### src/rtl/flags_ctx_stack_pkg.sv
// Shared flag-bit indices, default sizes and the push/pop opcode used by the
// flags context stack, ALU and branch unit.
package flags_ctx_stack_pkg;

  localparam int FLAG_Z = 0;
  localparam int FLAG_S = 1;
  localparam int FLAG_O = 2;
  localparam int FLAG_C = 3;

  localparam int DEFAULT_NUM_FLAGS   = 4;
  localparam int DEFAULT_STACK_DEPTH = 4;

  // Encoding is {pop, push} so the opcode falls straight out of the two strobes.
  typedef enum logic [1:0] {
    OP_NONE = 2'b00,
    OP_PUSH = 2'b01,
    OP_POP  = 2'b10,
    OP_HOLD = 2'b11
  } stack_op_e;

  function automatic stack_op_e decode_op(input logic push, input logic pop);
    return stack_op_e'({pop, push});
  endfunction

endpackage

### src/rtl/flags_ctx_stack_if.sv
// Control/status bundle between the control unit (master) and the flags context stack (slave).
// All requests are single-cycle strobes; there is no handshake or back-pressure.
interface flags_ctx_stack_if #(
  parameter int NUM_FLAGS   = 4,
  parameter int STACK_DEPTH = 4
) ();
  localparam int CW = $clog2(STACK_DEPTH + 1);

  logic                 flags_write;
  logic [NUM_FLAGS-1:0] flags_mask;
  logic [NUM_FLAGS-1:0] flags_in;
  logic                 push;
  logic                 pop;
  logic                 err_clr;

  logic [NUM_FLAGS-1:0] flags_out;
  logic                 zf;
  logic                 sf;
  logic                 of;
  logic [CW-1:0]        depth;
  logic                 stack_full;
  logic                 stack_empty;
  logic                 ovf_err;
  logic                 unf_err;

  modport master (
    output flags_write, flags_mask, flags_in, push, pop, err_clr,
    input  flags_out, zf, sf, of, depth, stack_full, stack_empty, ovf_err, unf_err
  );

  modport slave (
    input  flags_write, flags_mask, flags_in, push, pop, err_clr,
    output flags_out, zf, sf, of, depth, stack_full, stack_empty, ovf_err, unf_err
  );
endinterface

### src/rtl/flags_ctx_stack_lifo.sv
// Flop-based LIFO of saved flag contexts with saturating depth counter and sticky
// overflow/underflow errors; one-cycle push/pop, never stalls.
module flags_lifo
  import flags_ctx_stack_pkg::*;
#(
  parameter int NUM_FLAGS   = DEFAULT_NUM_FLAGS,
  parameter int STACK_DEPTH = DEFAULT_STACK_DEPTH
) (
  input  logic                 clk,
  input  logic                 rst,
  input  logic                 push_i,
  input  logic                 pop_i,
  input  logic                 err_clr_i,
  input  logic [NUM_FLAGS-1:0] push_dat_i,
  output logic [NUM_FLAGS-1:0] top_dat_o,
  output logic                 pop_ok_o,
  output logic [$clog2(STACK_DEPTH+1)-1:0] depth_o,
  output logic                 full_o,
  output logic                 empty_o,
  output logic                 ovf_err_o,
  output logic                 unf_err_o
);
  localparam int CW = $clog2(STACK_DEPTH + 1);

  logic [NUM_FLAGS-1:0] stack_q [STACK_DEPTH];
  logic [NUM_FLAGS-1:0] stack_d [STACK_DEPTH];
  logic [CW-1:0]        depth_q, depth_d;
  logic                 ovf_q, ovf_d;
  logic                 unf_q, unf_d;
  logic                 full, empty, push_ok, pop_ok;
  stack_op_e            op;

  always_comb begin
    op      = decode_op(push_i, pop_i);
    full    = (depth_q == CW'(STACK_DEPTH));
    empty   = (depth_q == '0);
    push_ok = (op == OP_PUSH) && !full;
    pop_ok  = (op == OP_POP) && !empty;

    depth_d = depth_q;
    if (push_ok) begin
      depth_d = depth_q + CW'(1);
    end else if (pop_ok) begin
      depth_d = depth_q - CW'(1);
    end

    // Entries at or above depth are left as-is; only the slot being pushed is written.
    stack_d = stack_q;
    for (int i = 0; i < STACK_DEPTH; i++) begin
      if (push_ok && depth_q == CW'(i)) begin
        stack_d[i] = push_dat_i;
      end
    end

    top_dat_o = '0;
    for (int i = 0; i < STACK_DEPTH; i++) begin
      if (depth_q == CW'(i + 1)) begin
        top_dat_o = stack_q[i];
      end
    end

    // A new error wins over a same-cycle clear.
    ovf_d = (ovf_q && !err_clr_i) || ((op == OP_PUSH) && full);
    unf_d = (unf_q && !err_clr_i) || ((op == OP_POP) && empty);
  end

  always_ff @(posedge clk) begin
    if (rst) begin
      for (int i = 0; i < STACK_DEPTH; i++) begin
        stack_q[i] <= '0;
      end
      depth_q <= '0;
      ovf_q   <= 1'b0;
      unf_q   <= 1'b0;
    end else begin
      stack_q <= stack_d;
      depth_q <= depth_d;
      ovf_q   <= ovf_d;
      unf_q   <= unf_d;
    end
  end

  assign pop_ok_o  = pop_ok;
  assign depth_o   = depth_q;
  assign full_o    = full;
  assign empty_o   = empty;
  assign ovf_err_o = ovf_q;
  assign unf_err_o = unf_q;

endmodule

### src/rtl/flags_ctx_stack.sv
// Live ALU flag register with masked write and LIFO save/restore for interrupt entry/return.
// Updates land one edge after the inputs are sampled; no back-pressure, every request completes.
module flags_ctx_stack
  import flags_ctx_stack_pkg::*;
#(
  parameter int NUM_FLAGS   = DEFAULT_NUM_FLAGS,
  parameter int STACK_DEPTH = DEFAULT_STACK_DEPTH
) (
  input  logic             clk,
  input  logic             rst,
  flags_ctx_stack_if.slave ctl_if
);
  localparam int CW = $clog2(STACK_DEPTH + 1);

  logic [NUM_FLAGS-1:0] flags_q, flags_d;
  logic [NUM_FLAGS-1:0] top_dat;
  logic                 pop_ok;
  logic [CW-1:0]        depth;
  logic                 full, empty, ovf_err, unf_err;

  flags_lifo #(
    .NUM_FLAGS  (NUM_FLAGS),
    .STACK_DEPTH(STACK_DEPTH)
  ) u_lifo (
    .clk       (clk),
    .rst       (rst),
    .push_i    (ctl_if.push),
    .pop_i     (ctl_if.pop),
    .err_clr_i (ctl_if.err_clr),
    .push_dat_i(flags_q),
    .top_dat_o (top_dat),
    .pop_ok_o  (pop_ok),
    .depth_o   (depth),
    .full_o    (full),
    .empty_o   (empty),
    .ovf_err_o (ovf_err),
    .unf_err_o (unf_err)
  );

  // A successful restore overrides any same-cycle ALU write.
  always_comb begin
    flags_d = flags_q;
    if (pop_ok) begin
      flags_d = top_dat;
    end else if (ctl_if.flags_write) begin
      flags_d = (flags_q & ~ctl_if.flags_mask) | (ctl_if.flags_in & ctl_if.flags_mask);
    end
  end

  always_ff @(posedge clk) begin
    if (rst) begin
      flags_q <= '0;
    end else begin
      flags_q <= flags_d;
    end
  end

  assign ctl_if.flags_out   = flags_q;
  assign ctl_if.zf          = flags_q[FLAG_Z];
  assign ctl_if.sf          = flags_q[FLAG_S];
  assign ctl_if.of          = flags_q[FLAG_O];
  assign ctl_if.depth       = depth;
  assign ctl_if.stack_full  = full;
  assign ctl_if.stack_empty = empty;
  assign ctl_if.ovf_err     = ovf_err;
  assign ctl_if.unf_err     = unf_err;

endmodule

### src/flat_wrapper.sv
// flat-port wrapper written by rule: the top's interface ports become plain ports
module flags_ctx_stack_flat import flags_ctx_stack_pkg::*;
#(
  parameter int NUM_FLAGS   = DEFAULT_NUM_FLAGS,
  parameter int STACK_DEPTH = DEFAULT_STACK_DEPTH
)
  (clk, rst, ctl_if_flags_write, ctl_if_flags_mask, ctl_if_flags_in, ctl_if_push, ctl_if_pop, ctl_if_err_clr, ctl_if_flags_out, ctl_if_zf, ctl_if_sf, ctl_if_of, ctl_if_depth, ctl_if_stack_full, ctl_if_stack_empty, ctl_if_ovf_err, ctl_if_unf_err);
  flags_ctx_stack_if #(.NUM_FLAGS(NUM_FLAGS), .STACK_DEPTH(STACK_DEPTH)) ctl_if_i ();
  input  logic clk;
  input  logic rst;
  input wire logic [$bits(ctl_if_i.flags_write)-1:0] ctl_if_flags_write;
  input wire logic [$bits(ctl_if_i.flags_mask)-1:0] ctl_if_flags_mask;
  input wire logic [$bits(ctl_if_i.flags_in)-1:0] ctl_if_flags_in;
  input wire logic [$bits(ctl_if_i.push)-1:0] ctl_if_push;
  input wire logic [$bits(ctl_if_i.pop)-1:0] ctl_if_pop;
  input wire logic [$bits(ctl_if_i.err_clr)-1:0] ctl_if_err_clr;
  output wire logic [$bits(ctl_if_i.flags_out)-1:0] ctl_if_flags_out;
  output wire logic [$bits(ctl_if_i.zf)-1:0] ctl_if_zf;
  output wire logic [$bits(ctl_if_i.sf)-1:0] ctl_if_sf;
  output wire logic [$bits(ctl_if_i.of)-1:0] ctl_if_of;
  output wire logic [$bits(ctl_if_i.depth)-1:0] ctl_if_depth;
  output wire logic [$bits(ctl_if_i.stack_full)-1:0] ctl_if_stack_full;
  output wire logic [$bits(ctl_if_i.stack_empty)-1:0] ctl_if_stack_empty;
  output wire logic [$bits(ctl_if_i.ovf_err)-1:0] ctl_if_ovf_err;
  output wire logic [$bits(ctl_if_i.unf_err)-1:0] ctl_if_unf_err;
  assign ctl_if_i.flags_write = ctl_if_flags_write;
  assign ctl_if_i.flags_mask = ctl_if_flags_mask;
  assign ctl_if_i.flags_in = ctl_if_flags_in;
  assign ctl_if_i.push = ctl_if_push;
  assign ctl_if_i.pop = ctl_if_pop;
  assign ctl_if_i.err_clr = ctl_if_err_clr;
  assign ctl_if_flags_out = ctl_if_i.flags_out;
  assign ctl_if_zf = ctl_if_i.zf;
  assign ctl_if_sf = ctl_if_i.sf;
  assign ctl_if_of = ctl_if_i.of;
  assign ctl_if_depth = ctl_if_i.depth;
  assign ctl_if_stack_full = ctl_if_i.stack_full;
  assign ctl_if_stack_empty = ctl_if_i.stack_empty;
  assign ctl_if_ovf_err = ctl_if_i.ovf_err;
  assign ctl_if_unf_err = ctl_if_i.unf_err;
  flags_ctx_stack #(.NUM_FLAGS(NUM_FLAGS), .STACK_DEPTH(STACK_DEPTH)) u_core (.clk(clk), .rst(rst), .ctl_if(ctl_if_i));
endmodule
### config.mk
export PLATFORM = asap7
export DESIGN_NAME = flags_ctx_stack_flat
export DESIGN_NICKNAME = d
export VERILOG_FILES = /design/src/rtl/flags_ctx_stack_pkg.sv /design/src/rtl/flags_ctx_stack_if.sv /design/src/rtl/flags_ctx_stack_lifo.sv /design/src/rtl/flags_ctx_stack.sv /design/src/flat_wrapper.sv
export SDC_FILE = /design/constraint.sdc
export NUM_CORES = 1
export LEC_CHECK = 0
export CELL_PAD_IN_SITES_DETAIL_PLACEMENT = 1
export CELL_PAD_IN_SITES_GLOBAL_PLACEMENT = 1
export CORE_MARGIN = 1.2
export CORE_UTILIZATION = 44
export CORNER = WC
export DETAILED_ROUTE_END_ITERATION = 10
export DONT_BUFFER_PORTS = 1
export GPL_TIMING_DRIVEN = 0
export MAX_ROUTING_LAYER = M5
export PLACE_DENSITY_LB_ADDON = 0.05
export SLEW_MARGIN = 20
export SYNTH_ARGS = -nofsm -noshare
export SYNTH_HDL_FRONTEND = slang
export SYNTH_HIERARCHICAL = 1
export SYNTH_MINIMUM_KEEP_SIZE = 0
export SYNTH_SLANG_ARGS = --single-unit
### constraint.sdc
# times in ps, capacitances in fF
create_clock -name clk -period 390 [get_ports clk]
set_input_delay 78 -clock clk [delete_from_list [all_inputs] [get_ports clk]]
set_output_delay 78 -clock clk [all_outputs]
set_load 2 [all_outputs]
==> flow_metrics.tcl, run 1 <==
set metrics [dict create \
    status "complete, no violations" \
    crit_path_max_fanout 8 \
    setup-violations-final 0 \
    start_util_pct 45.6 \
    num_vias 1532 \
    clk_pin_slew_worst_paths_ps 68 \
    fin_crit_sh_pct 98.4 \
    cts.sinks 25 \
    dp.cells 229 \
    slew_viol_final 0 \
    p_leak_nw 420 \
    final_cells 238 \
    ios 28 \
    fmax_ghz 2.61 \
    drive_above_1_share_pct 44.1 \
    row_count 26 \
    synth_area_um2 22.8 \
    slowest_stage "DFFHQNx1" \
    hold_ws_ps 10.2 \
    syn_nets 191 \
    avgSynthCellArea_um2 0.129 \
    cp.required_ps 449 \
    wl_um 463 \
    power.density_cell_area_nw_per_um2 4790 \
    hold_viol 0 \
    insertion_delay_ps 76 \
    worst_pin_slew_ps 94.7 \
    die_width_um 9.60 \
    portBuffers 0 \
    grt_pass1_wl_um 714 \
    overflow 0 \
    wl_per_cell_um 1.95 \
    path_cells "BUFx3 > NAND2x2 > OR4x2 > BUFx6f > NAND2x1 > OA211x2 > BUFx2" \
    preCtsSetupSlack_ps -29.5 \
    nets 201 \
    yosys_warnings 34 \
    relSlewSlack_pct 70.4 \
    first_pass_iters 2 \
    cts_root_buf "BUFx2" \
    critPathTopFamily "simple AND/OR/NAND/NOR gates" \
    area_growth_pct 11.9 \
    die_h_um 9.60 \
    grt_start_max_net_pins 15 \
    syn_inst 177 \
    core-area_um2 50.0 \
    drc 0 \
    fillCellCount 354 \
    hpwl_um 346 \
    drt-vias-per-instance 6.44 \
    ant_nets 0 \
    crit_path_start_kind "register" \
    cts_max_path_buffers 2 \
    min_period_ps 384 \
    track_usage_pct 8.20 \
    rsz0062_at_grt "true" \
    ys_ff_latch 25 \
    gp_congestion 0.535 \
    fin_worst_skew_ps 6.56 \
    htreeDepth 1 \
    dieArea_um2 92.2 \
    criticalPathCategory "reg2reg" \
    hold_path.class "in2reg" \
    grt_pass1_vias 1496 \
    crit_buf_inv 3 \
    cp.arrival_ps 442 \
    setup_slack_ps 6.28 \
    synth_cell_types 26 \
    drv_cap 0 \
    crit_path_end_kind "register" \
    antenna-diode-count 0 \
    peakVddDrop_mv 1.16 \
    yosysSeqAreaShare_pct 31.9 \
    max_stage_delay_ps 104 \
    cts_inserted_buffers 3 \
    drt_iter0_drc 20 \
    cts_tree "done" \
]
[path summary, 6_finish.rpt]
check             slack (ps)  depth (start not counted)                     start                         to
setup / recovery           6                          7  u_core/u_lifo/depth_o[1]  u_core/u_lifo/stack_q[13]
hold / removal            10                          2            ctl_if_err_clr    u_core/u_lifo/unf_err_o
setup reg to reg           6                          7  u_core/u_lifo/depth_o[1]  u_core/u_lifo/stack_q[13]
hold reg to reg          112                          2   u_core/u_lifo/unf_err_o    u_core/u_lifo/unf_err_o
[cell type report]
cell class                      instances  area (µm²)  share of cell area [%]
Multi-Input combinational cell        100        10.5                    41.0
Sequential cell                        25        7.29                    28.5
Tap cell                               52        1.52                    5.93
Buffer                                 37        4.56                    17.9
Timing Repair Buffer                    6       0.481                    1.88
Clock buffer                            4       0.423                    1.65
Inverter                               14       0.802                    3.14
[power breakdown]
group	leakage, nW	internal, W	switching (W)
combinational	348	0.0000127	0.0000117
sequential	64.8	0.0000626	0.00000172
clock	7.07	0.0000147	0.0000187
[cells in the final DEF, fill, tap and decap left out]
cell type,instances
AND2x2,2
AND3x1,9
AND4x1,3
AO21x1,2
AO32x1,2
AOI21x1,5
AOI221x1,1
BUFx10,1
BUFx12,1
BUFx2,17
BUFx3,5
BUFx6f,23
DFFHQNx1,25
INVx1,12
INVx11,1
INVx4,1
NAND2x1,23
NAND2x2,3
NOR2x1,3
NOR2x2,1
OA211x2,20
OA21x2,3
OA22x2,2
OAI21x1,3
OAI22x1,2
OR3x1,11
OR4x2,1
OR5x1,3
XNOR2x2,1
[synth_stat cells (all sizes together)]
cell type	n	area share, %
AOI21	5	2.6
AND4	3	1.3
OR5	3	1.5
AO21	2	0.77
OA211	20	10
OA22	2	1.3
DFFHQN	25	32
AO32	2	1.0
OA21	3	1.3
OAI21	3	1.5
OR4	1	0.51
OAI22	2	1.3
XNOR2	1	0.70
BUF	38	20
OR3	11	4.2
AND2	2	0.77
NOR2	4	1.5
NAND2	26	10
INV	14	3.4
AND3	9	3.4
AOI221	1	0.89
[flip-flops by register name, summed over array words and instances (netlist names)]
register,count
u_core/ctl_if.flags_out,4
u_core/u_lifo/depth_o,3
u_core/u_lifo/ovf_err_o,1
u_core/u_lifo/stack_q,16
u_core/u_lifo/unf_err_o,1
[per-stage QoR]
step / power [W] / util [%] / TNS (ps) / area [µm²]
6_report: 0.000123 / 51.1 / 0 / 25.6
5_1_grt: 0.000127 / 51.1 / -12.1 / 25.6
4_1_cts: 0.000122 / 50.5 / 0 / 25.3
3_5_place_dp: 0.0000895 / 48.7 / -116 / 24.4
3_3_place_gp: 0.0000892 / 48.7 / -96.7 / 24.4
2_1_floorplan: 0.0000870 / - / 0 / 22.8
[cell families (layout without fill, tap and decap cells)]
logic type	after synthesis	count (layout)	synth area share, %
AOI/OAI and AO/OA	40	40	20.9
xor gates and xnor gates	1	1	0.702
buffers and inverters	52	61	23.2
DFF	25	25	31.9
and+or+nand+nor	59	59	23.3
[per-layer routing]
layer	vias up	track usage [%]	wire length, µm
M1	603	-	-
M2	846	14.0	202
M3	68	12.8	215
M4	15	1.90	32
M5	0	1.65	12
M6	0	-	0
M7	-	-	0
[what timing repair did]
action                                  4_1_cts  5_1_grt
setup buffers                                 2        3
endpoints found under the hold margin         1        0
pin swaps                                     0        5
hold buffers                                  1        0
endpoints found under the setup margin        5       14
resized for setup                             5       10
[worst register-to-register path: cells and delay by family, from the launching register on]
kind	cells	stage delay (ps)
AOI/OAI and AO/OA	1	41
DFF	1	104
and+or+nand+nor	3	114
buffers and inverters	3	109
No activity file was read; power rests on OpenSTA's default activity.
==> run 2, diff against run 1 <==
- CELL_PAD_IN_SITES_DETAIL_PLACEMENT: 1 -> 2
- CELL_PAD_IN_SITES_GLOBAL_PLACEMENT: 1 -> 2
- CORE_UTILIZATION: 44 -> 36
==> flow_metrics.tcl, run 2 (synthesized netlist as in run 1, its figures left out) <==
set metrics [dict create \
    rsz0062_at_grt "true" \
    start_util_pct 38.3 \
    largest_reg_flops 16 \
    drt-m2-wl_um 217 \
    drive_above_1_share_pct 44.4 \
    final_common_cell "DFFHQNx1" \
    core-area_um2 59.6 \
    slew_viol_final 0 \
    cts.sinks 25 \
    fmax_ghz 2.65 \
    clk_pin_slew_worst_paths_ps 66 \
    antenna-diode-count 0 \
    final_cell_mix "25 x DFFHQNx1, 24 x NAND2x1, 23 x BUFx6f" \
    grt_pass1_wl_um 766 \
    num_vias 1529 \
    rrSetupSlack_ps 13 \
    crit_path_max_fanout 8 \
    wl_m4_um 32 \
    status "complete, no violations" \
    hpwl_um 377 \
    drt_iter0_drc 30 \
    dieArea_um2 107 \
    p_leak_nw 424 \
    row_count 28 \
    regArea_um2 7.29 \
    crit_path_end_kind "primary output" \
    drc 0 \
    fin_worst_skew_ps 8.01 \
    cts_inserted_buffers 3 \
    hold_ws_ps 5.26 \
    largest-register "u_core/u_lifo/stack_q" \
    criticalPathCategory "reg2out" \
    power.density_cell_area_nw_per_um2 4770 \
    cts_max_path_buffers 2 \
    hold_path.class "in2reg" \
    cp.required_ps 312 \
    die_h_um 10.4 \
    ant_nets 0 \
    grt_start_max_net_pins 15 \
    htreeDepth 1 \
    min_period_ps 377 \
    cp.arrival_ps 299 \
    drv_cap 0 \
    wl_um 493 \
    portBuffers 0 \
    setup-violations-final 0 \
    hold_viol 0 \
    area_growth_pct 12.6 \
    fin_total_pwr_w 0.000123 \
    track_usage_pct 7.23 \
    overflow 0 \
    peakVddDrop_mv 1.22 \
    worst_pin_slew_ps 95.8 \
    wl_per_cell_um 2.03 \
    m3_length_um 231 \
    gp_congestion 0.508 \
    drt-vias-per-instance 6.29 \
    crit_path_start_kind "register" \
    ios 28 \
    cts_root_buf "BUFx2" \
    die_width_um 10.4 \
    relSlewSlack_pct 70.0 \
    multiInputGateArea_um2 10.4 \
    nets 202 \
    fin_crit_sh_pct 96.7 \
    setup_tns_ps 0 \
    grt_pass1_vias 1514 \
    insertion_delay_ps 75 \
    cts_tree "done" \
    first_pass_iters 2 \
    fillCellCount 384 \
    hold_buffers 0 \
]
run 2: what timing repair did:
action	CTS	global route
gates resized for setup	5	7
setup buffers	2	4
endpoints found under the setup margin	5	13
pin swaps	0	2
run 2: critical path, cell delays in order, from the launching register on:
cell      delay [ps]
DFFHQNx1         111
BUFx6f            42
AND3x1            36
BUFx3             35
run 2: final cells by class:
| class | instances | area share [%] |
|---|---|---|
| Tap cell | 56 | 6.35 |
| Buffer | 38 | 18.2 |
| Clock buffer | 4 | 1.64 |
| Multi-Input combinational cell | 100 | 40.5 |
| Sequential cell | 25 | 28.3 |
| Inverter | 14 | 3.12 |
| Timing Repair Buffer | 6 | 1.81 |
run 2: power breakdown:
| group | internal, W | switching (W) | leakage [nW] |
|---|---|---|---|
| logic | 0.0000128 | 0.0000118 | 352 |
| registers | 0.0000626 | 0.00000171 | 64.8 |
| clock network | 0.0000147 | 0.0000186 | 7.07 |
run 2: stage by stage:
step / setup slack [ps] / cells / area [µm²] / utilization (%)
after floorplan: 0.502 / 177 / 22.8 / -
after global placement: -28.3 / 233 / 24.5 / 41.1
after detailed placement: -30.8 / 233 / 24.5 / 41.1
after CTS: 0.230 / 239 / 25.3 / 42.4
after global routing: -2.43 / 243 / 25.7 / 43.2
final: 13.0 / 243 / 25.7 / 43.2
run 2: worst paths after layout:
kind,startpoint,end,cells after the start
setup / recovery,u_core/u_lifo/depth_o[0],ctl_if_stack_empty,3
hold / removal,rst,u_core/u_lifo/depth_o[1],2
hold reg to reg,u_core/u_lifo/unf_err_o,u_core/u_lifo/unf_err_o,2
setup reg to reg,u_core/u_lifo/depth_o[0],u_core/ctl_if.flags_out[1],8
run 2: per-layer routing:
metal	up-vias	part of all wire [%]	GRT usage, %
M1	605	-	-
M2	846	44	12.7
M3	65	47	11.0
M4	13	6.5	1.85
M5	0	2.2	1.34
M6	0	0	-
M7	-	0	-
==> run 3, diff against run 2 <==
- PLACE_DENSITY_LB_ADDON: 0.05 -> 0.1
==> flow_metrics.tcl, run 3 (synthesized netlist as in run 1, its figures left out) <==
set metrics [dict create \
    status "complete, no violations" \
    intPower_w 0.000102 \
    peakVddDrop_mv 1.55 \
    rr_worst_depth 7 \
    ios 28 \
    relSlewSlack_pct 68.6 \
    p_leak_nw 425 \
    final_common_cell "DFFHQNx1" \
    cts_max_path_buffers 2 \
    wl_per_cell_um 1.97 \
    r2r_start "u_core/u_lifo/depth_o[1]" \
    hold_viol 0 \
    fin_worst_skew_ps 5.47 \
    drv_cap 0 \
    fin_total_pwr_w 0.000135 \
    power_frac_comb_pct 18.5 \
    row_count 28 \
    gp_congestion 0.509 \
    area_growth_pct 13.5 \
    wl_um 474 \
    drt_iter0_drc 36 \
    first_pass_iters 3 \
    hp-start "ctl_if_err_clr" \
    track_usage_pct 7.12 \
    overflow 0 \
    hold_path.class "in2reg" \
    r2r-end "u_core/u_lifo/stack_q[13]" \
    holdPathStages 2 \
    worst_pin_slew_ps 101 \
    slew_viol_final 0 \
    largest_reg_flops 16 \
    insertion_delay_ps 76 \
    cts_inserted_buffers 3 \
    die_width_um 10.4 \
    fin_crit_sh_pct 99.3 \
    setup_tns_ps 0 \
    rrSetupSlack_ps 3 \
    grt_pass1_wl_um 766 \
    num_vias 1511 \
    cts_root_buf "BUFx2" \
    cts_tree "done" \
    grt_start_max_net_pins 16 \
    criticalPathCategory "reg2reg" \
    core-area_um2 59.6 \
    power.density_cell_area_nw_per_um2 5220 \
    pwr-share-seq_pct 47.5 \
    cts.sinks 25 \
    final_util_pct 43.5 \
    min_period_ps 387 \
    switchingPower_w 0.0000330 \
    setup-violations-final 0 \
    crit_path_max_fanout 8 \
    ant_nets 0 \
    start_util_pct 38.3 \
    grt_pass1_vias 1528 \
    dieArea_um2 107 \
    final_cell_mix "25 x DFFHQNx1, 24 x BUFx6f, 23 x NAND2x1" \
    crit_path_start_kind "register" \
    htreeDepth 1 \
    cp.arrival_ps 448 \
    drc 0 \
    rsz0062_at_grt "true" \
    drt-vias-per-instance 6.27 \
    swShare_pct 24.4 \
    largest-register "u_core/u_lifo/stack_q" \
    cp.required_ps 451 \
    clk_pin_slew_worst_paths_ps 70 \
    drive_above_1_share_pct 44.3 \
    fillCellCount 368 \
    portBuffers 0 \
    crit_path_end_kind "register" \
    die_h_um 10.4 \
    nets 200 \
    hpwl_um 362 \
    fmax_ghz 2.58 \
    min_to "u_core/u_lifo/ovf_err_o" \
    antenna-diode-count 0 \
    power.share.clock_pct 34.0 \
]
==> run 3: how the worst max path moves through the flow <==
stage,startpoint,end,depth (start not counted)
finish,u_core/u_lifo/depth_o[1],u_core/u_lifo/stack_q[13],7
global route,u_core/u_lifo/depth_o[1],u_core/u_lifo/stack_q[14],7
CTS,u_core/u_lifo/depth_o[0],u_core/ctl_if.flags_out[1],8
detailed placement,u_core/u_lifo/depth_o[1],u_core/ctl_if.flags_out[1],7
global placement,u_core/u_lifo/depth_o[1],u_core/ctl_if.flags_out[1],7
floorplan,u_core/u_lifo/depth_o[1],u_core/ctl_if.flags_out[0],7
==> run 3: routing by layer <==
layer	part of all wire [%]	routed length, µm	global-route usage, %
M2	43	206	12.5
M3	47	224	10.9
M4	6.1	29	1.66
M5	3.0	14	1.53
M6	0	0	-
M7	0	0	-
==> run 3: final cells by class <==
type	instances	area (µm²)	share of cell area, %
Multi-Input combinational cell	100	10.5	40.4
Sequential cell	25	7.29	28.1
Buffer	36	4.45	17.2
Tap cell	56	1.63	6.30
Inverter	14	0.802	3.09
Clock buffer	4	0.656	2.53
Timing Repair Buffer	6	0.612	2.36
==> run 3: per-stage QoR <==
step           instance area (µm²)  hold WS (ps)  cells  setup slack, ps
3_3_place_gp                  24.5          93.4    233            -28.1
6_report                      25.9          9.00    241             2.88
5_1_grt                       25.9          3.73    241            -5.91
2_1_floorplan                 22.8          91.7    177            0.502
3_5_place_dp                  24.5          93.5    233            -31.1
4_1_cts                       25.5          5.87    240             1.26
==> run 3: what timing repair did <==
item                                   in CTS  in global routing
setup buffers                               2                  3
pin swaps                                   0                  4
hold buffers                                1                  0
setup endpoints to repair                   5                 13
resized for setup                           4                 11
cloned                                      0                  0
endpoints found under the hold margin       1                  0
==> run 3: worst max-delay path, cell delays in order, from the launching register on <==
cell and delay, ps:
DFFHQNx1 103, BUFx3 43, NAND2x1 28, OR4x2 76, BUFx6f 35, NAND2x1 17
OA211x2 41, BUFx2 26
==> run 3: power by group through the flow <==
stage | clock network [W] | registers [W] | logic [W]
global route | 0.0000484 | 0.0000646 | 0.0000263
finish | 0.0000460 | 0.0000644 | 0.0000250
detailed placement | 0 | 0.0000668 | 0.0000228
floorplan | 0 | 0.0000666 | 0.0000203
global placement | 0 | 0.0000668 | 0.0000226
CTS | 0.0000469 | 0.0000643 | 0.0000239
